This design was run with a modified .lib file in place of the original IHP SG13G2 PDK's. Gate delays, capacitances and power were changed (see the excerpt below), so these are not the results of the original IHP SG13G2. The PDK's .lef, .gds and wire RC files are unchanged.

==> src/rtl/ram_arbiter_if.sv <==
// ram_arbiter_if: single-word request/acknowledge bus between one master and the SRAM arbiter
interface ram_arbiter_if;
  logic        req;
  logic        we;
  logic [15:0] addr;
  logic [15:0] wdata;
  logic [1:0]  be;
  logic        ack;
  logic [15:0] rdata;
  modport master (output req, we, addr, wdata, be, input ack, rdata);
  modport slave (input req, we, addr, wdata, be, output ack, rdata);
endinterface

==> src/rtl/ram_arbiter.sv <==
// ram_arbiter: two-port arbiter/sequencer for the SRAM MAR/MDR register block, with read-modify-write for partial writes.
// Define RAM_ARB_FIXED_PRIO_EN for fixed port-0 priority instead of round-robin.
module ram_arbiter #(
  parameter int WAIT_CYCLES = 1
) (
  input  logic        clock,
  input  logic        reset,
  ram_arbiter_if.slave p0,
  ram_arbiter_if.slave p1,
  output logic        reg_load_ub,
  output logic        reg_load_lb,
  output logic        reg_sel,
  output logic        read,
  output logic        write,
  output logic [15:0] reg_d,
  input  logic [15:0] reg_q
);
  typedef enum logic [2:0] {IDLE, ADDR, READ, DATA, WRITE, CAPT, DONE} state_t;
  state_t      state, nxt;
  logic        sel, port, pn, last, we, w_we;
  logic [1:0]  be, w_be;
  logic [15:0] addr, wdata, w_addr, w_wdata;
  logic [3:0]  cnt;
  logic        ld_ub_n, ld_lb_n, sel_n, read_n, write_n, ack_n;
  logic [15:0] reg_d_n;
`ifdef RAM_ARB_FIXED_PRIO_EN
  assign sel = ~p0.req;
`else
  logic ptr;
  assign sel = (p0.req & p1.req) ? ptr : p1.req;
  always_ff @(posedge clock or posedge reset)
    if (reset) ptr <= 1'b0;
    else if (ack_n) ptr <= ~pn;
`endif
  assign w_we    = sel ? p1.we : p0.we;
  assign w_be    = sel ? p1.be : p0.be;
  assign w_addr  = sel ? p1.addr : p0.addr;
  assign w_wdata = sel ? p1.wdata : p0.wdata;
  assign pn      = (state == IDLE) ? sel : port;
  assign last    = cnt == 4'(WAIT_CYCLES - 1);
  always_ff @(posedge clock or posedge reset)
    if (reset) begin
      state       <= IDLE;
      cnt         <= '0;
      port        <= 1'b0;
      we          <= 1'b0;
      be          <= '0;
      addr        <= '0;
      wdata       <= '0;
      reg_load_ub <= 1'b0;
      reg_load_lb <= 1'b0;
      reg_sel     <= 1'b0;
      read        <= 1'b0;
      write       <= 1'b0;
      reg_d       <= '0;
      p0.ack      <= 1'b0;
      p1.ack      <= 1'b0;
      p0.rdata    <= '0;
      p1.rdata    <= '0;
    end else begin
      state       <= nxt;
      cnt         <= (nxt == state && (state == READ || state == WRITE)) ? cnt + 4'd1 : '0;
      if (state == IDLE) begin
        port  <= sel;
        we    <= w_we;
        be    <= w_be;
        addr  <= w_addr;
        wdata <= w_wdata;
      end
      reg_load_ub <= ld_ub_n;
      reg_load_lb <= ld_lb_n;
      reg_sel     <= sel_n;
      read        <= read_n;
      write       <= write_n;
      reg_d       <= reg_d_n;
      p0.ack      <= ack_n & ~pn;
      p1.ack      <= ack_n & pn;
      if (state == CAPT && !port) p0.rdata <= reg_q;
      if (state == CAPT && port) p1.rdata <= reg_q;
    end
  always_comb begin
    nxt = state;
    case (state)
      IDLE:    if (p0.req | p1.req) nxt = (w_we && w_be == 2'b00) ? DONE : ADDR;
      ADDR:    nxt = (we && be == 2'b11) ? DATA : READ;
      READ:    if (last) nxt = we ? DATA : CAPT;
      DATA:    nxt = WRITE;
      WRITE:   if (last) nxt = DONE;
      CAPT:    nxt = DONE;
      default: nxt = IDLE;
    endcase
  end
  // outputs are decoded from the next state so every strobe leaves a flop
  always_comb begin
    sel_n   = nxt == ADDR;
    ld_ub_n = (nxt == ADDR) | ((nxt == DATA) & be[1]);
    ld_lb_n = (nxt == ADDR) | ((nxt == DATA) & be[0]);
    read_n  = nxt == READ;
    write_n = nxt == WRITE;
    ack_n   = nxt == DONE;
    reg_d_n = (nxt == ADDR) ? w_addr : (nxt == DATA) ? wdata : 16'h0000;
  end
endmodule

==> src/flat_wrapper.sv <==
// flat-port wrapper written by rule: the top's interface ports become plain ports
module ram_arbiter_flat 
#(
  parameter int WAIT_CYCLES = 1
)
  (clock, reset, reg_load_ub, reg_load_lb, reg_sel, read, write, reg_d, reg_q, p0_req, p0_we, p0_addr, p0_wdata, p0_be, p0_ack, p0_rdata, p1_req, p1_we, p1_addr, p1_wdata, p1_be, p1_ack, p1_rdata);
  ram_arbiter_if p0_i ();
  ram_arbiter_if p1_i ();
  input  logic clock;
  input  logic reset;
  output logic reg_load_ub;
  output logic reg_load_lb;
  output logic reg_sel;
  output logic read;
  output logic write;
  output logic [15:0] reg_d;
  input  logic [15:0] reg_q;
  input wire logic [$bits(p0_i.req)-1:0] p0_req;
  input wire logic [$bits(p0_i.we)-1:0] p0_we;
  input wire logic [$bits(p0_i.addr)-1:0] p0_addr;
  input wire logic [$bits(p0_i.wdata)-1:0] p0_wdata;
  input wire logic [$bits(p0_i.be)-1:0] p0_be;
  output wire logic [$bits(p0_i.ack)-1:0] p0_ack;
  output wire logic [$bits(p0_i.rdata)-1:0] p0_rdata;
  input wire logic [$bits(p1_i.req)-1:0] p1_req;
  input wire logic [$bits(p1_i.we)-1:0] p1_we;
  input wire logic [$bits(p1_i.addr)-1:0] p1_addr;
  input wire logic [$bits(p1_i.wdata)-1:0] p1_wdata;
  input wire logic [$bits(p1_i.be)-1:0] p1_be;
  output wire logic [$bits(p1_i.ack)-1:0] p1_ack;
  output wire logic [$bits(p1_i.rdata)-1:0] p1_rdata;
  assign p0_i.req = p0_req;
  assign p0_i.we = p0_we;
  assign p0_i.addr = p0_addr;
  assign p0_i.wdata = p0_wdata;
  assign p0_i.be = p0_be;
  assign p0_ack = p0_i.ack;
  assign p0_rdata = p0_i.rdata;
  assign p1_i.req = p1_req;
  assign p1_i.we = p1_we;
  assign p1_i.addr = p1_addr;
  assign p1_i.wdata = p1_wdata;
  assign p1_i.be = p1_be;
  assign p1_ack = p1_i.ack;
  assign p1_rdata = p1_i.rdata;
  ram_arbiter #(.WAIT_CYCLES(WAIT_CYCLES)) u_core (.clock(clock), .reset(reset), .p0(p0_i), .p1(p1_i), .reg_load_ub(reg_load_ub), .reg_load_lb(reg_load_lb), .reg_sel(reg_sel), .read(read), .write(write), .reg_d(reg_d), .reg_q(reg_q));
endmodule
==> config.mk <==
export PLATFORM = ihp-sg13g2
export DESIGN_NAME = ram_arbiter_flat
export DESIGN_NICKNAME = d
export VERILOG_FILES = /design/src/rtl/ram_arbiter_if.sv /design/src/rtl/ram_arbiter.sv /design/src/flat_wrapper.sv
export SDC_FILE = /design/constraint.sdc
export NUM_CORES = 1
export LEC_CHECK = 0
export ABC_CLOCK_PERIOD_IN_PS = 4200
export BUFFER_PORTS_ARGS = -buffer_cell sg13g2_buf_2
export CAP_MARGIN = 20
export CORE_MARGIN = 25
export CORE_UTILIZATION = 48
export DETAILED_ROUTE_END_ITERATION = 10
export LIB_FILES = /design/modified/sg13g2_stdcell_typ_1p20V_25C.lib
export PLACE_DENSITY = 0.78
export SETUP_SLACK_MARGIN = 0.4
export SYNTH_ARGS = -nofsm -noshare
export SYNTH_HDL_FRONTEND = slang
export SYNTH_SLANG_ARGS = --single-unit
==> constraint.sdc <==
create_clock -name clock -period 4.2 [get_ports clock]
set_input_delay 0.84 -clock clock [delete_from_list [all_inputs] [get_ports clock]]
set_output_delay 0.84 -clock clock [all_outputs]
set_load 0.02 [all_outputs]
==> ihp-sg13g2_excerpts/config.mk <==
# From ihp-sg13g2/config.mk (excerpt)
# The design's config.mk overrides what is set with ?=.
export DONT_USE_CELLS += \
sg13g2_lgcp_1 \
sg13g2_sighold \
sg13g2_slgcp_1 \
sg13g2_dfrbp_2
export IO_PLACER_V ?= Metal2
export IO_PLACER_H ?= Metal3
export CORE_MARGIN ?= 17.5
export PLACE_DENSITY ?= 0.65
export MIN_ROUTING_LAYER    ?= Metal2
export MAX_ROUTING_LAYER    ?= Metal5
==> ihp-sg13g2_excerpts/tech.lef <==
# From ihp-sg13g2/lef/sg13g2_tech.lef (excerpt)
LAYER Metal2
  TYPE ROUTING ;
  DIRECTION VERTICAL ;
  PITCH 0.48 ;
  WIDTH 0.20 ;
END Metal2
LAYER Metal3
  TYPE ROUTING ;
  DIRECTION HORIZONTAL ;
  PITCH 0.42 ;
  WIDTH 0.20 ;
END Metal3
LAYER Metal4
  TYPE ROUTING ;
  DIRECTION VERTICAL ;
  PITCH 0.48 ;
  WIDTH 0.20 ;
END Metal4
LAYER Metal5
  TYPE ROUTING ;
  DIRECTION HORIZONTAL ;
  PITCH 0.42 ;
  WIDTH 0.20 ;
END Metal5
# From ihp-sg13g2/lef/sg13g2_stdcell.lef (excerpt)
SITE CoreSite
  CLASS CORE ;
  SIZE 0.48 BY 3.78 ;
END CoreSite
==> ihp-sg13g2_excerpts/setRC.tcl <==
# From ihp-sg13g2/setRC.tcl (excerpt)
# Resistance in kohm and capacitance in pF, per um of wire. Final timing uses extracted values instead.
set_layer_rc -layer Metal2 -resistance 2.53519E-03 -capacitance 1.69121E-04
set_layer_rc -layer Metal3 -resistance 1.54329E-03 -capacitance 1.82832E-04
set_layer_rc -layer Metal4 -resistance 6.31424E-04 -capacitance 1.66454E-04
set_layer_rc -layer Metal5 -resistance 6.84051E-04 -capacitance 8.57431E-05
set_wire_rc -signal -resistance 2.07259E-03 -capacitance 1.73072E-04
set_wire_rc -clock -resistance 2.48603E-03 -capacitance 1.44812E-04
==> ihp-sg13g2_excerpts/modified/cells.lib <==
/* modified .lib (not the original values) */
/* An excerpt, not the whole library; the values are the modified ones that the flow read. It holds,
   for a selection of cell families, the type with the most total area after synthesis of run 1. It
   also covers part of the worst setup path after layout of run 1. Some of that path's arcs have
   their delay table, with only the index points near the path's slews and loads. Of an arc's
   conditions, only those that set its delay on the path are kept. The other tables are samples, cut
   to their first index points. Everything else is left out. */
/* /design/modified/sg13g2_stdcell_typ_1p20V_25C.lib (modified) */
library (sg13g2_stdcell_typ_1p20V_25C) {
  delay_model : table_lookup;
  capacitive_load_unit (1,pf);
  leakage_power_unit : "1pW";
  time_unit : "1ns";
  voltage_unit : "1V";
  input_threshold_pct_fall : 50;
  input_threshold_pct_rise : 50;
  nom_voltage : 1.2;
  output_threshold_pct_fall : 50;
  output_threshold_pct_rise : 50;
  slew_lower_threshold_pct_fall : 20;
  slew_lower_threshold_pct_rise : 20;
  slew_upper_threshold_pct_fall : 80;
  slew_upper_threshold_pct_rise : 80;
  power_lut_template (POWER_7x7ds1) {
    variable_1 : input_transition_time;
    variable_2 : total_output_net_capacitance;
  }
  lu_table_template (TIMING_DELAY_7x7ds1) {
    variable_1 : input_net_transition;
    variable_2 : total_output_net_capacitance;
  }
  power_lut_template (passive_POWER_7x1ds1) {
    variable_1 : input_transition_time;
  }
  cell (sg13g2_a21oi_1) {
    area : 9.072;
    cell_leakage_power : 74.41;
    pin (Y) {
      direction : "output";
      function : "!((A1*A2)+B1)";
      timing () {
        related_pin : "A1";
        timing_sense : negative_unate;
        timing_type : combinational;
        cell_rise (TIMING_DELAY_7x7ds1) {
          index_1 ("0.0186, 0.0966, 0.174");
          index_2 ("0.001, 0.0234, 0.039");
          values ( \
            "0.0717726, 0.273416, 0.411166", \
            "0.111151, 0.323078, 0.461477", \
            "0.132707, 0.364832, 0.504992" \
          );
        }
      }
    }
    pin (A1) {
      direction : "input";
      capacitance : 0.00304406;
      rise_capacitance : 0.00301578;
      fall_capacitance : 0.00307234;
    }
    pin (A2) {
      direction : "input";
      capacitance : 0.00307998;
      rise_capacitance : 0.00312678;
      fall_capacitance : 0.00303319;
    }
    pin (B1) {
      direction : "input";
      capacitance : 0.00290707;
      rise_capacitance : 0.00297829;
      fall_capacitance : 0.00283587;
    }
  }
  cell (sg13g2_and3_1) {
    area : 12.7008;
    cell_leakage_power : 118.796;
    pin (X) {
      direction : "output";
      function : "(A*B*C)";
      timing () {
        related_pin : "A";
        timing_sense : positive_unate;
        timing_type : combinational;
        cell_rise (TIMING_DELAY_7x7ds1) {
          index_1 ("0.0186, 0.0966");
          index_2 ("0.001, 0.0234");
          values ( \
            "0.12676, 0.233366", \
            "0.171597, 0.278923" \
          );
        }
      }
    }
    pin (A) {
      direction : "input";
      capacitance : 0.00271322;
      rise_capacitance : 0.0027056;
      fall_capacitance : 0.00272083;
    }
    pin (B) {
      direction : "input";
      capacitance : 0.00269042;
      rise_capacitance : 0.00273549;
      fall_capacitance : 0.00264535;
    }
    pin (C) {
      direction : "input";
      capacitance : 0.00269905;
      rise_capacitance : 0.00275697;
      fall_capacitance : 0.00264113;
    }
  }
  cell (sg13g2_buf_1) {
    area : 7.2576;
    cell_leakage_power : 55.1585;
    pin (X) {
      direction : "output";
      function : "A";
      timing () {
        related_pin : "A";
        timing_sense : positive_unate;
        timing_type : combinational;
        cell_fall (TIMING_DELAY_7x7ds1) {
          index_1 ("0.0966, 0.174, 0.3294");
          index_2 ("0.039, 0.0648");
          values ( \
            "0.219585, 0.290811", \
            "0.246167, 0.317583", \
            "0.284644, 0.356139" \
          );
        }
      }
    }
    pin (A) {
      direction : "input";
      capacitance : 0.00233129;
      rise_capacitance : 0.00236151;
      fall_capacitance : 0.00230107;
    }
  }
  cell (sg13g2_buf_2) {
    area : 9.072;
    pin (X) {
      direction : "output";
      function : "A";
      timing () {
        related_pin : "A";
        timing_sense : positive_unate;
        timing_type : combinational;
        cell_rise (TIMING_DELAY_7x7ds1) {
          index_1 ("0.0186, 0.0966");
          index_2 ("0.001, 0.0468");
          values ( \
            "0.0695247, 0.15649", \
            "0.11595, 0.204257" \
          );
        }
      }
    }
    pin (A) {
      direction : "input";
      capacitance : 0.00269784;
      rise_capacitance : 0.00274289;
      fall_capacitance : 0.00265279;
    }
  }
  cell (sg13g2_dfrbpq_1) {
    area : 48.9888;
    cell_leakage_power : 255.258;
    pin (Q) {
      direction : "output";
      function : "IQ";
      timing () {
        related_pin : "CLK";
        timing_sense : non_unate;
        timing_type : rising_edge;
        cell_rise (TIMING_DELAY_7x7ds1) {
          index_1 ("0.0186, 0.0966, 0.174");
          index_2 ("0.001, 0.0234, 0.039");
          values ( \
            "0.29543, 0.418741, 0.500608", \
            "0.366439, 0.490837, 0.572923", \
            "0.414953, 0.539122, 0.621188" \
          );
        }
      }
    }
    pin (CLK) {
      direction : "input";
      capacitance : 0.00240962;
      rise_capacitance : 0.00258333;
      fall_capacitance : 0.00220696;
      internal_power () {
        rise_power (passive_POWER_7x1ds1) {
          index_1 ("0.0186, 0.0966");
          values ( \
            "0.00894791, 0.00863501" \
          );
        }
      }
    }
    pin (D) {
      direction : "input";
      capacitance : 0.00123507;
      rise_capacitance : 0.00122629;
      fall_capacitance : 0.00124386;
    }
    pin (RESET_B) {
      direction : "input";
      capacitance : 0.00442539;
      rise_capacitance : 0.00443403;
      fall_capacitance : 0.00441819;
    }
    ff (IQ,IQN) {
      clear : "RESET_B'";
      clocked_on : "CLK";
      next_state : "D";
    }
  }
  cell (sg13g2_inv_1) {
    area : 5.4432;
    cell_leakage_power : 31.5016;
    pin (Y) {
      direction : "output";
      function : "!(A)";
      timing () {
        related_pin : "A";
        timing_sense : negative_unate;
        timing_type : combinational;
        cell_fall (TIMING_DELAY_7x7ds1) {
          index_1 ("0.0186, 0.0966, 0.174");
          index_2 ("0.001, 0.0234, 0.039");
          values ( \
            "0.0334048, 0.121209, 0.179101", \
            "0.0666695, 0.197988, 0.26121", \
            "0.0846834, 0.255184, 0.329569" \
          );
        }
      }
    }
    pin (A) {
      direction : "input";
      capacitance : 0.00344094;
      rise_capacitance : 0.00350304;
      fall_capacitance : 0.00337885;
    }
  }
  cell (sg13g2_mux2_1) {
    area : 18.144;
    cell_leakage_power : 214.315;
    pin (X) {
      direction : "output";
      function : "(!S*A0)+(S*A1)";
      internal_power () {
        related_pin : "S";
        rise_power (POWER_7x7ds1) {
          index_1 ("0.0186, 0.0966");
          index_2 ("0.001, 0.0234, 0.039");
          values ( \
            "0.0114367, 0.0119163, 0.0119509", \
            "0.0113216, 0.0117769, 0.0118505" \
          );
        }
      }
    }
    pin (A0) {
      direction : "input";
      capacitance : 0.00241908;
      rise_capacitance : 0.00245602;
      fall_capacitance : 0.00238213;
    }
    pin (A1) {
      direction : "input";
      capacitance : 0.00250961;
      rise_capacitance : 0.0025464;
      fall_capacitance : 0.00247282;
    }
    pin (S) {
      direction : "input";
      capacitance : 0.00439377;
      rise_capacitance : 0.00443403;
      fall_capacitance : 0.00435351;
    }
  }
  cell (sg13g2_mux2_2) {
    area : 19.9584;
    pin (X) {
      direction : "output";
      function : "(!S*A0)+(S*A1)";
      timing () {
        related_pin : "S";
        timing_sense : negative_unate;
        timing_type : combinational;
        when : "(A0 * !A1)";
        cell_fall (TIMING_DELAY_7x7ds1) {
          index_1 ("0.3294, 0.6408");
          index_2 ("0.001, 0.0468, 0.078");
          values ( \
            "0.375257, 0.495527, 0.553386", \
            "0.443685, 0.563728, 0.622243" \
          );
        }
      }
    }
    pin (A0) {
      direction : "input";
      capacitance : 0.00241171;
      rise_capacitance : 0.00244605;
      fall_capacitance : 0.00237736;
    }
    pin (A1) {
      direction : "input";
      capacitance : 0.00250148;
      rise_capacitance : 0.00253595;
      fall_capacitance : 0.00246702;
    }
    pin (S) {
      direction : "input";
      capacitance : 0.0043867;
      rise_capacitance : 0.00442708;
      fall_capacitance : 0.0043463;
    }
  }
  cell (sg13g2_nand2_1) {
    area : 7.2576;
    cell_leakage_power : 36.5605;
    pin (Y) {
      direction : "output";
      function : "!(A*B)";
    }
    pin (A) {
      direction : "input";
      capacitance : 0.00271277;
      rise_capacitance : 0.00275198;
      fall_capacitance : 0.00267357;
    }
    pin (B) {
      direction : "input";
      capacitance : 0.00279943;
      rise_capacitance : 0.00291027;
      fall_capacitance : 0.00268859;
    }
  }
  cell (sg13g2_nand2_2) {
    area : 10.8864;
    pin (Y) {
      direction : "output";
      function : "!(A*B)";
      timing () {
        related_pin : "B";
        timing_sense : negative_unate;
        timing_type : combinational;
        cell_fall (TIMING_DELAY_7x7ds1) {
          index_1 ("0.174, 0.3294");
          index_2 ("0.001, 0.0468");
          values ( \
            "0.130136, 0.371134", \
            "0.160885, 0.466442" \
          );
        }
      }
    }
    pin (A) {
      direction : "input";
      capacitance : 0.00525612;
      rise_capacitance : 0.00534317;
      fall_capacitance : 0.00516909;
    }
    pin (B) {
      direction : "input";
      capacitance : 0.00537034;
      rise_capacitance : 0.00559517;
      fall_capacitance : 0.00514551;
    }
  }
  cell (sg13g2_nor2_1) {
    area : 7.2576;
    cell_leakage_power : 43.9495;
    pin (Y) {
      direction : "output";
      function : "!(A+B)";
      timing () {
        related_pin : "A";
        timing_sense : negative_unate;
        timing_type : combinational;
        cell_rise (TIMING_DELAY_7x7ds1) {
          index_1 ("0.0186, 0.0966, 0.174");
          index_2 ("0.001, 0.0234");
          values ( \
            "0.0528544, 0.217875", \
            "0.0826694, 0.25709", \
            "0.0988697, 0.291307" \
          );
        }
      }
    }
    pin (A) {
      direction : "input";
      capacitance : 0.00301027;
      rise_capacitance : 0.00298206;
      fall_capacitance : 0.00303849;
    }
    pin (B) {
      direction : "input";
      capacitance : 0.00288987;
      rise_capacitance : 0.00296284;
      fall_capacitance : 0.00281689;
    }
  }
  cell (sg13g2_o21ai_1) {
    area : 9.072;
    cell_leakage_power : 63.32;
    pin (Y) {
      direction : "output";
      function : "!((A1+A2)*B1)";
      timing () {
        related_pin : "A2";
        timing_sense : negative_unate;
        timing_type : combinational;
        cell_rise (TIMING_DELAY_7x7ds1) {
          index_1 ("0.0186, 0.0966, 0.174, 0.3294");
          index_2 ("0.001, 0.0234, 0.039");
          values ( \
            "0.0695957, 0.257473, 0.385246", \
            "0.104598, 0.29987, 0.428062", \
            "0.129165, 0.341286, 0.469999", \
            "0.164608, 0.418275, 0.554573" \
          );
        }
      }
      internal_power () {
        related_pin : "B1";
        rise_power (POWER_7x7ds1) {
          index_1 ("0.0186, 0.0966, 0.174");
          index_2 ("0.001, 0.0234, 0.039");
          values ( \
            "0.00198506, 0.00258703, 0.00257809", \
            "0.00180529, 0.00231037, 0.00235605", \
            "0.00197909, 0.00214082, 0.00230064" \
          );
        }
      }
    }
    pin (A1) {
      direction : "input";
      capacitance : 0.00397843;
      rise_capacitance : 0.00408773;
      fall_capacitance : 0.00386913;
    }
    pin (A2) {
      direction : "input";
      capacitance : 0.00394191;
      rise_capacitance : 0.0041625;
      fall_capacitance : 0.00372132;
    }
    pin (B1) {
      direction : "input";
      capacitance : 0.00378736;
      rise_capacitance : 0.00389355;
      fall_capacitance : 0.00368118;
    }
  }
  cell (sg13g2_or3_1) {
    area : 12.7008;
    cell_leakage_power : 62.1807;
    pin (X) {
      direction : "output";
      function : "(A+B+C)";
      timing () {
        related_pin : "A";
        timing_sense : positive_unate;
        timing_type : combinational;
        cell_rise (TIMING_DELAY_7x7ds1) {
          index_1 ("0.0186, 0.0966, 0.174");
          index_2 ("0.001, 0.0234, 0.039");
          values ( \
            "0.0910245, 0.186398, 0.248029", \
            "0.148673, 0.244603, 0.306177", \
            "0.187867, 0.285336, 0.346857" \
          );
        }
      }
    }
    pin (A) {
      direction : "input";
      capacitance : 0.00249046;
      rise_capacitance : 0.00250062;
      fall_capacitance : 0.00248031;
    }
    pin (B) {
      direction : "input";
      capacitance : 0.00242652;
      rise_capacitance : 0.0024618;
      fall_capacitance : 0.00239124;
    }
    pin (C) {
      direction : "input";
      capacitance : 0.00230696;
      rise_capacitance : 0.00239941;
      fall_capacitance : 0.00221451;
    }
  }
  cell (sg13g2_xor2_1) {
    area : 14.5152;
    cell_leakage_power : 140.461;
    pin (X) {
      direction : "output";
      function : "(A^B)";
      timing () {
        related_pin : "A";
        timing_sense : non_unate;
        timing_type : combinational;
        cell_rise (TIMING_DELAY_7x7ds1) {
          index_1 ("0.0186, 0.0966, 0.174");
          index_2 ("0.001, 0.0234, 0.039");
          values ( \
            "0.0798676, 0.259307, 0.382205", \
            "0.118782, 0.304323, 0.427621", \
            "0.142596, 0.342217, 0.466547" \
          );
        }
      }
    }
    pin (A) {
      direction : "input";
      capacitance : 0.00517074;
      rise_capacitance : 0.00523229;
      fall_capacitance : 0.00510919;
    }
    pin (B) {
      direction : "input";
      capacitance : 0.00462205;
      rise_capacitance : 0.00469509;
      fall_capacitance : 0.00454901;
    }
  }
}
The following results are with the modified .lib, not the original.
Cells and area after synthesis of run 1, for the excerpt's cell types.
Instances and area: dfrbpq_1 (count 83, area 4066.1 um^2); mux2_1 (count 67, area 1215.6 um^2); o21ai_1 (count 41, area 372.0 um^2); nand2_1 (count 40, area 290.3 um^2); inv_1 (count 26, area 141.5 um^2); nor2_1 (count 14, area 101.6 um^2); buf_1 (count 11, area 79.8 um^2); a21oi_1 (count 6, area 54.4 um^2); xor2_1 (count 2, area 29.0 um^2); and3_1 (count 2, area 25.4 um^2); or3_1 (count 2, area 25.4 um^2); mux2_2 (count 1, area 20.0 um^2); buf_2 (count 2, area 18.1 um^2); nand2_2 (count 1, area 10.9 um^2); other types (12) (count 23, area 297.5 um^2); total (count 321, area 6747.7 um^2).

Worst setup path after layout of run 1, arc by arc. With extracted wires. A load is pins plus wire; the timer also models wire resistance, so a delay can differ from the table's value at that load.

Path kind: input port to flip-flop. Input arrival: 0.8400 ns.

Arc by arc: buf_2 (timing arc A to X, edge in and out rise to rise, wire delay to the input 0.0001 ns, slew at the input 0.0001 ns, load capacitance 0.0108 pF, arc delay 0.0771 ns, arrival at the output 0.9171 ns); inv_1 (timing arc A to Y, edge in and out rise to fall, wire delay to the input 0.0001 ns, slew at the input 0.0398 ns, load capacitance 0.0094 pF, arc delay 0.0796 ns, arrival at the output 0.9968 ns); o21ai_1 (timing arc A2 to Y, edge in and out fall to rise, wire delay to the input 0.0001 ns, slew at the input 0.0635 ns, load capacitance 0.0287 pF, arc delay 0.3256 ns, arrival at the output 1.3225 ns); mux2_2 (timing arc S to X, edge in and out rise to fall, wire delay to the input 0.0002 ns, slew at the input 0.3648 ns, load capacitance 0.0185 pF, arc delay 0.4288 ns, arrival at the output 1.7515 ns); o21ai_1 (timing arc A2 to Y, edge in and out fall to rise, wire delay to the input 0.0002 ns, slew at the input 0.0900 ns, load capacitance 0.0156 pF, arc delay 0.2289 ns, arrival at the output 1.9806 ns); nand2_2 (timing arc B to Y, edge in and out rise to fall, wire delay to the input 0.0001 ns, slew at the input 0.2228 ns, load capacitance 0.0372 pF, arc delay 0.3458 ns, arrival at the output 2.3265 ns); buf_1 (timing arc A to X, edge in and out fall to fall, wire delay to the input 0.0001 ns, slew at the input 0.2703 ns, load capacitance 0.0442 pF, arc delay 0.2841 ns, arrival at the output 2.6107 ns); o21ai_1 (timing arc A2 to Y, edge in and out fall to rise, wire delay to the input 0.0004 ns, slew at the input 0.1774 ns, load capacitance 0.0060 pF, arc delay 0.1777 ns, arrival at the output 2.7889 ns).

Arrival: 2.7890 ns. Data required time: 4.3522 ns. Setup slack: 1.5632 ns.

The following results are with the modified .lib, not the original.
==> impl_metrics.ini, run 1 <==
[layout]
area_growth_pct = 27.9
multi_input_area_um2 = 2370
final_util_pct = 64.4
diodes = 0
drive_gt1_share_pct = 34.8
seqCellArea_um2 = 4070
fillCellCount = 646
design_area_um2 = 8630
fin_nets = 591

[critical_path]
path_common_cell = o21ai_1
start_kind = primary input
critPathTopFamily = compound AO/OA/AOI/OAI gates
arrival_ps = 2790
critPathCaptureType = flip-flop
crit_type = in -> reg
crit_slowest_cell = mux2_2
critPathBufInv = 3
path_cells = buf_2 -> inv_1 -> o21ai_1 -> mux2_2 -> o21ai_1 -> nand2_2 -> buf_1 -> o21ai_1
critPathRequiredTime_ps = 4350
max_stage_delay_ps = 430
crit_path_max_fanout = 8

[floorplan]
die_h_um = 169
dieArea_um2 = 28400
ios = 145
fp-row-count = 30
n_tap_cell = 0
start_util_pct = 50.4
dieWidth_um = 169
core_um2 = 13400

[global_routing]
grtUsageTotal_pct = 6.89
grt_pass1_wl_um = 21700
overflow = 0
grt_pass1_vias = 3054
antenna_found_initial = 0
grt_max_degree = 17

[timing]
period_share_pct = 62.8
hold_viol = 0
fin_setup_tns_ps = 0
relSlewSlack_pct = 84.5
min_period_ps = 2640
drv_slew = 0
finalSetupViolCount = 0
rsz0062_at_grt = false
fin_skew_ps = 5.37
drv_fanout = 1
worst_pin_slew_ps = 389
max_clock_freq_mhz = 379

[clock_network]
cts_made_buffers = 17
cts_setup_buffers = 0
cts_tree = built
cts-root-buf = buf_4
clockBufferDepth = 2
cts.clk_slew.worst_paths_ps = 40
cts_hold_buf = 0
postCtsResizedCells = 0
cts_max_level = 4
numClockSinks = 83
worstSkewPairLatency_ps = 440

[hold_path]
min_path_type = reg -> reg

[drt]
drc = 0
dr.pass1.iters = 4
drt_iter0_markers = 121
num_vias = 2777
metal3_length_um = 7070
wl_per_cell_um = 28.4
metal2Wirelength_um = 7370
viasPerCell = 5.42
dr_wl_metal4_um = 73
postRouteAntennaNets = 0
routed_wl_um = 14500

[pwr]
vdd_drop_max_mv = 3.16
internal-power_mw = 2.19
p_sw_uw = 785
power_frac_seq_pct = 45.8
clockPowerShare_pct = 21.6
powerDensity_nw_per_um2 = 345
p_sw_share_pct = 26.3
combPwrFrac_pct = 32.6
total_power_mw = 2.98
p_leak_nw = 179

[status]
violations = max-fanout violations
status = finished with violations

[synth]
synth_nets = 411
ys_warn_count = 1
synth_top_area_share_pct = 60.3
synth_area_um2 = 6750
synth_cell_types = 26
avgSynthCellArea_um2 = 21.0
synth_cells = 321
yosysSeqAreaShare_pct = 60.3
synth.area.top_cells = dfrbpq_1 60%, mux2_1 18%, o21ai_1 5.5%, nand2_1 4.3%, inv_1 2.1%
yosys.area.top_type = dfrbpq_1
ys_ff_latch = 83

[flow_run]
max_cap_viol_count = 0

[placement]
dp_hpwl_um = 12100
io_buffers = 144
globalplace.congestion = 0.584
placed_area_um2 = 8120
[metal layers]
metal	share of wire [%]	global-route usage [%]	vias to the layer above
Metal2	51	16.0	1238
Metal1	-	-	1517
Metal3	49	11.9	17
Metal5	0.076	0	-
Metal4	0.50	0.111	5
[per-stage QoR]
step                      std cells  setup WS [ps]  hold WS, ps
after floorplan                 321            562          523
after global placement          482           1280          552
after detailed placement        482           1120          554
after CTS                       512           1560          581
after global routing            512           1410          616
final                           512           1560          584
[final cells by class]
type	instances	area share, %
Clock buffer	30	5.91
Inverter	26	1.64
Multi-Input combinational cell	197	27.5
Sequential cell	83	47.1
Timing Repair Buffer	176	17.8
[power by group through the flow]
stage	Clock (mW)	Sequential [mW]	Combinational, mW
after global routing	0.689	1.39	1.06
after CTS	0.654	1.37	0.986
final	0.642	1.37	0.972
after global placement	0	1.37	0.968
after detailed placement	0	1.38	0.979
after floorplan	0	1.50	0.504
[worst reg2reg max path: cells and delay by family, from the launching register on]
family | cells | stage delay (ps)
buffers and inverters | 1 | 280
flip-flops | 1 | 430
AO/OA/AOI/OAI | 3 | 570
AND/OR/NAND/NOR | 3 | 1000
[synth_stat cells]
library cell	number
or2_1	1
buf_8	1
nor4_2	1
and3_1	2
a21oi_1	6
and2_1	1
inv_1	26
buf_2	2
nor2b_1	5
nor2_1	14
nand3_1	1
dfrbpq_1	83
nand2_2	1
xnor2_1	1
nor3_1	4
a22oi_1	2
nand2_1	40
nor2_2	1
xor2_1	2
or3_1	2
mux2_1	67
a21o_1	4
buf_1	11
mux2_2	1
o21ai_1	41
buf_16	1
[cells by family after synthesis]
logic type | after synthesis | share of synthesized area (%)
DFF | 83 | 60.3
and+or+nand+nor | 73 | 8.82
xor gates and xnor gates | 3 | 0.645
muxes | 68 | 18.3
buffers and inverters | 41 | 4.57
AOI/OAI and AO/OA | 53 | 7.39
[sequential cells by signal, indices dropped and copies added, names as in the netlist]
name,flops
u_core.port,1
u_core.cnt,4
u_core.reg_sel,1
u_core.p0.rdata,16
u_core.p0.ack,1
u_core.reg_load_lb,1
u_core.wdata,16
u_core.we,1
u_core.be,2
u_core.write,1
u_core.reg_d,16
u_core.reg_load_ub,1
u_core.p1.rdata,16
u_core.ptr,1
u_core.p1.ack,1
u_core.state,3
u_core.read,1
[placed cells by master (no fill, tap or decap)]
cell type / instances
nand3_1: 1
nand2_1: 40
a21o_1: 4
a22oi_1: 2
buf_4: 1
a21oi_1: 6
nor3_1: 4
xnor2_1: 1
nor2_2: 1
or2_1: 1
buf_1: 32
and2_1: 1
buf_2: 157
mux2_1: 67
buf_8: 16
nor2b_1: 5
dfrbpq_1: 83
o21ai_1: 41
mux2_2: 1
nor4_2: 1
and3_1: 2
nand2_2: 1
inv_1: 26
xor2_1: 2
nor2_1: 14
or3_1: 2
[path summary, 6_finish.rpt]
check	slack, ps	end	depth (start not counted)	startpoint
min in group asynchronous	910	u_core.p1.rdata[11]$_DFFE_PP0P_	2	reset
worst max-delay path	1560	u_core.reg_d[10]$_DFF_PP0_	8	p0_req
worst min-delay path	580	u_core.wdata[11]$_DFFE_PP0P_	2	u_core.wdata[11]$_DFFE_PP0P_
max in group asynchronous	2340	u_core.p0.rdata[2]$_DFFE_PP0P_	5	reset
worst min register to register	580	u_core.wdata[11]$_DFFE_PP0P_	2	u_core.wdata[11]$_DFFE_PP0P_
worst max register to register	1640	u_core.reg_d[10]$_DFF_PP0_	7	u_core.cnt[0]$_DFF_PP0_
Note: power is estimated with default switching activity, not from simulation.
==> run 2, diff against run 1 <==
--- a/config.mk
+++ b/config.mk
@@ -5,11 +5,11 @@
 export SDC_FILE = /design/constraint.sdc
 export NUM_CORES = 1
 export LEC_CHECK = 0
-export ABC_CLOCK_PERIOD_IN_PS = 4200
+export ABC_CLOCK_PERIOD_IN_PS = 2300
 export BUFFER_PORTS_ARGS = -buffer_cell sg13g2_buf_2
 export CAP_MARGIN = 20
 export CORE_MARGIN = 25
-export CORE_UTILIZATION = 48
+export CORE_UTILIZATION = 46
 export DETAILED_ROUTE_END_ITERATION = 10
 export LIB_FILES = /design/modified/sg13g2_stdcell_typ_1p20V_25C.lib
 export PLACE_DENSITY = 0.78
==> constraint.sdc (replaced) <==
create_clock -name clock -period 2.3 [get_ports clock]
set_input_delay 0.46 -clock clock [delete_from_list [all_inputs] [get_ports clock]]
set_output_delay 0.46 -clock clock [all_outputs]
set_load 0.02 [all_outputs]
The following results are with the modified .lib, not the original.
==> run 2 against run 1 <==
Compared with the run above: the flow still finishes with violations (max-fanout violations); utilization is 0.98 points lower; power is 89% higher; clock skew down 0.64 ps; critical path depth rose by 1; critical path type is now reg -> reg; critical endpoint unchanged; largest cell class unchanged.
==> impl_metrics.ini, run 2 (same netlist as run 1, synthesis figures left out) <==
[status]
status = finished with violations
violations = max-fanout violations

[floorplan]
fp-row-count = 31
dieWidth_um = 171
die_h_um = 171
start_util_pct = 47.8
ios = 145
dieArea_um2 = 29300
core_um2 = 14100
n_tap_cell = 0

[timing]
drv_fanout = 1
fin_setup_tns_ps = 0
fin_skew_ps = 4.73
period_share_pct = 85.0
rsz0062_at_grt = true
drv_slew = 0
relSlewSlack_pct = 89.6
worst_pin_slew_ps = 261
max_clock_freq_mhz = 511
min_period_ps = 1960
finalSetupViolCount = 0
hold_viol = 0

[drt]
viasPerCell = 5.34
drt_iter0_markers = 126
dr.pass1.iters = 4
num_vias = 2875
wl_per_cell_um = 27.6
drc = 0
routed_wl_um = 14800
postRouteAntennaNets = 0

[clock_network]
cts.clk_slew.worst_paths_ps = 40
numClockSinks = 83
cts_max_level = 4
clockBufferDepth = 2
cts_made_buffers = 17
worstSkewPairLatency_ps = 430
cts-root-buf = buf_4
cts_hold_buf = 0
cts_tree = built

[flow_run]
max_cap_viol_count = 0

[layout]
fin_nets = 617
area_growth_pct = 32.8
diodes = 0
drive_gt1_share_pct = 38.3
mostFrequentLayoutCells = 165 x buf_2, 77 x dfrbpq_1, 67 x mux2_1, 42 x buf_1, 41 x o21ai_1
layout_commonest_cell = buf_2
design_area_um2 = 8960

[global_routing]
antenna_found_initial = 0
grt_pass1_vias = 3151
grtUsageTotal_pct = 6.81
grt_max_degree = 17
overflow = 0
grt_pass1_wl_um = 21900

[hold_path]
worstHoldStart = reg_q[0]
min_path_type = in -> reg

[critical_path]
path_common_cell = a21o_1
path_cells = nor4_2 -> buf_2 -> a21oi_2 -> a21o_1 -> a21o_1 -> nand2_2 -> buf_4 -> buf_8 -> o21ai_1
r2r-start = u_core.cnt[1]$_DFF_PP0_
critPathTopFamily = compound AO/OA/AOI/OAI gates
crit_start = u_core.cnt[1]$_DFF_PP0_
start_kind = flip-flop
arrival_ps = 2160
crit_type = reg -> reg
critPathCaptureType = flip-flop
critPathBufInv = 3
max_stage_delay_ps = 360
critPathRequiredTime_ps = 2500
crit_path_max_fanout = 8
crit_slowest_cell = dfrbpq_2

[placement]
placed_area_um2 = 8210
io_buffers = 144
globalplace.congestion = 0.587
dp_hpwl_um = 12000

[pwr]
p_leak_nw = 195
powerDensity_nw_per_um2 = 627
vdd_drop_max_mv = 7.89
run 2: final cells by class:
| cell class | instances | area [um^2] |
|---|---|---|
| Clock buffer | 30 | 510 |
| Fill cell | 683 | 5160 |
| Inverter | 26 | 147 |
| Multi-Input combinational cell | 197 | 2390 |
| Sequential cell | 83 | 4080 |
| Timing Repair Buffer | 202 | 1840 |
run 2: path summary, 6_finish.rpt:
kind | endpoint | slack [ps] | cells after the start
setup / recovery | u_core.reg_d[10]$_DFF_PP0_ | 340 | 9
min in group asynchronous | u_core.reg_d[11]$_DFF_PP0_ | 430 | 2
hold / removal | u_core.p1.rdata[0]$_DFFE_PP0P_ | 330 | 2
hold reg to reg | u_core.cnt[0]$_DFF_PP0_ | 550 | 1
setup reg to reg | u_core.reg_d[10]$_DFF_PP0_ | 340 | 9
max in group asynchronous | u_core.reg_d[5]$_DFF_PP0_ | 1180 | 4
run 2: report_power, final:
part / total (mW) / switching (mW) / internal [mW]
clock network: 1.18 / 0.354 / 0.821
registers: 2.50 / 0.177 / 2.32
logic: 1.94 / 0.941 / 1.00
total: 5.62 / 1.47 / 4.15
run 2: per-stage QoR:
stage	worst slack, ps	instances	utilization [%]	hold WS (ps)	power [mW]
2_1_floorplan	411	321	-	523	3.66
3_3_place_gp	124	489	58.2	547	4.30
3_5_place_dp	51.2	489	58.2	555	4.35
4_1_cts	369	533	62.9	317	5.64
5_1_grt	216	538	63.5	303	5.92
6_report	344	538	63.5	332	5.62
run 2: per-layer routing:
metal | wire [um] | GRT usage (%) | vias up
Metal1 | - | - | 1573
Metal2 | 7450 | 15.6 | 1277
Metal3 | 7300 | 12.0 | 25
Metal4 | 81 | 0 | 0
Metal5 | 0 | 0 | -
run 2: what timing repair did:
| action | CTS | global route |
|---|---|---|
| gates resized for setup | 16 | 5 |
| pin swaps | 2 | 2 |
| endpoints found under the setup margin | 54 | 53 |
| setup buffers | 14 | 5 |
==> run 3, diff against run 2 <==
==> constraint.sdc (replaced) <==
create_clock -name clock -period 2.3 [get_ports clock]
set_input_delay 0.23 -clock clock [delete_from_list [all_inputs] [get_ports clock]]
set_output_delay 0.23 -clock clock [all_outputs]
set_load 0.02 [all_outputs]
The following results are with the modified .lib, not the original.
==> run 3 against run 2 <==
Compared with the run above: the flow still finishes with violations (max-fanout violations); utilization grew 0.49 points; power up 1.3%; largest power group unchanged; highest routed layer unchanged; cell area is 0.77% higher; clock skew decreased by 0.70 ps; wire length increased by 0.88%; first-iteration DRC count shrank 29%; setup slack got worse by 38 ps.
==> impl_metrics.ini, run 3 (same netlist as run 1, synthesis figures left out) <==
[status]
status = finished with violations
violations = max-fanout violations

[placement]
dp_hpwl_um = 12000
globalplace.congestion = 0.587
dp_cells = 490
io_buffers = 144

[global_routing]
grt_pass1_wl_um = 21700
grtUsageTotal_pct = 6.75
grt_max_degree = 17
overflow = 0
antenna_found_initial = 0
grt_pass1_vias = 3085

[drt]
wl_per_cell_um = 27.4
metal2Wirelength_um = 7470
metal3_length_um = 7360
dr_wl_metal4_um = 134
routed_wl_um = 15000
top_layer_used = Metal4
drt_iter0_markers = 89
postRouteAntennaNets = 0
dr.pass1.iters = 4
viasPerCell = 5.27
drc = 0
num_vias = 2881

[critical_path]
r2r-start = u_core.cnt[2]$_DFF_PP0_
crit_start = u_core.cnt[2]$_DFF_PP0_
arrival_ps = 2180
crit_path_max_fanout = 7
reg2reg_depth = 10
crit_type = reg -> reg
start_kind = flip-flop
critPathCaptureType = flip-flop
critPathRequiredTime_ps = 2490

[hold_path]
whs_path_depth = 2
min_path_type = in -> reg
worstHoldStart = reg_q[10]

[layout]
diodes = 0
final_cells = 547
area_growth_pct = 33.8
fillCellCount = 685
layout_commonest_cell = buf_2
final_util_pct = 64.0
multi_input_area_um2 = 2390
seqCellArea_um2 = 4080
mostFrequentLayoutCells = 171 x buf_2, 78 x dfrbpq_1, 67 x mux2_1, 46 x buf_1, 41 x o21ai_1
drive_gt1_share_pct = 38.2
fin_nets = 626

[timing]
period_share_pct = 86.7
hold_viol = 0
drv_fanout = 1
drv_slew = 0
finalSetupViolCount = 0
fin_skew_ps = 4.03
rsz0062_at_grt = true
max_clock_freq_mhz = 502
whs_ps = 107
worst_pin_slew_ps = 242
relSlewSlack_pct = 90.4
min_period_ps = 1990

[clock_network]
worstSkewPairLatency_ps = 430
cts-root-buf = buf_4
numClockSinks = 83
cts_tree = built
cts_max_level = 4
clockBufferDepth = 2
cts_hold_buf = 0
cts_made_buffers = 17
cts.clk_slew.worst_paths_ps = 40

[floorplan]
n_tap_cell = 0
core_um2 = 14100
dieArea_um2 = 29300
ios = 145
die_h_um = 171
dieWidth_um = 171
start_util_pct = 47.8
fp-row-count = 31

[pwr]
p_leak_nw = 192
vdd_drop_max_mv = 15.4
powerDensity_nw_per_um2 = 630

[flow_run]
max_cap_viol_count = 0
## run 3: final cells by class
cell class / count / share of cell area (%)
Sequential cell: 83 / 45.1
Timing Repair Buffer: 211 / 21.2
Clock buffer: 30 / 5.65
Inverter: 26 / 1.59
Multi-Input combinational cell: 197 / 26.4
## run 3: path summary, 6_finish.rpt
path	slack, ps	to
min in group asynchronous	190	u_core.p0.rdata[14]$_DFFE_PP0P_
worst min-delay path	110	u_core.p1.rdata[10]$_DFFE_PP0P_
worst max register to register	310	u_core.reg_d[9]$_DFF_PP0_
worst min register to register	570	u_core.reg_d[3]$_DFF_PP0_
max in group asynchronous	1370	u_core.p0.rdata[5]$_DFFE_PP0P_
worst max-delay path	310	u_core.reg_d[9]$_DFF_PP0_
## run 3: critical path: stages (launching register included)
cell	delay, ps
dfrbpq_2	370
nor4_2	230
buf_1	160
a22oi_1	130
or2_1	210
o21ai_1	90
nand2_2	160
buf_2	130
buf_8	100
buf_1	90
o21ai_1	90
## run 3: timing repair
| item | CTS | global route |
|---|---|---|
| setup endpoints to repair | 54 | 59 |
| hold endpoints to repair | 0 | 0 |
| setup buffers | 15 | 12 |
| pin swaps | 6 | 6 |
| gates resized for setup | 22 | 16 |
## run 3: metal layers
metal / vias to the layer above / GRT usage [%]
Metal5: - / 0
Metal4: 0 / 0
Metal3: 24 / 11.7
Metal2: 1265 / 15.7
Metal1: 1592 / -
## run 3: power breakdown
part	switching, mW	internal, mW
registers	0.162	2.32
logic	0.973	1.06
clock network	0.355	0.821
## run 3: metrics by stage
step / total power, mW / area (um^2) / setup WS (ps) / TNS, ps
detailed placement: 4.33 / 8190 / -25.9 / -25.9
global route: 5.99 / 9030 / 202 / 0
finish: 5.69 / 9030 / 307 / 0
CTS: 5.66 / 8890 / 338 / 0
global placement: 4.29 / 8190 / 206 / 0
floorplan: 3.66 / 6760 / 411 / 0
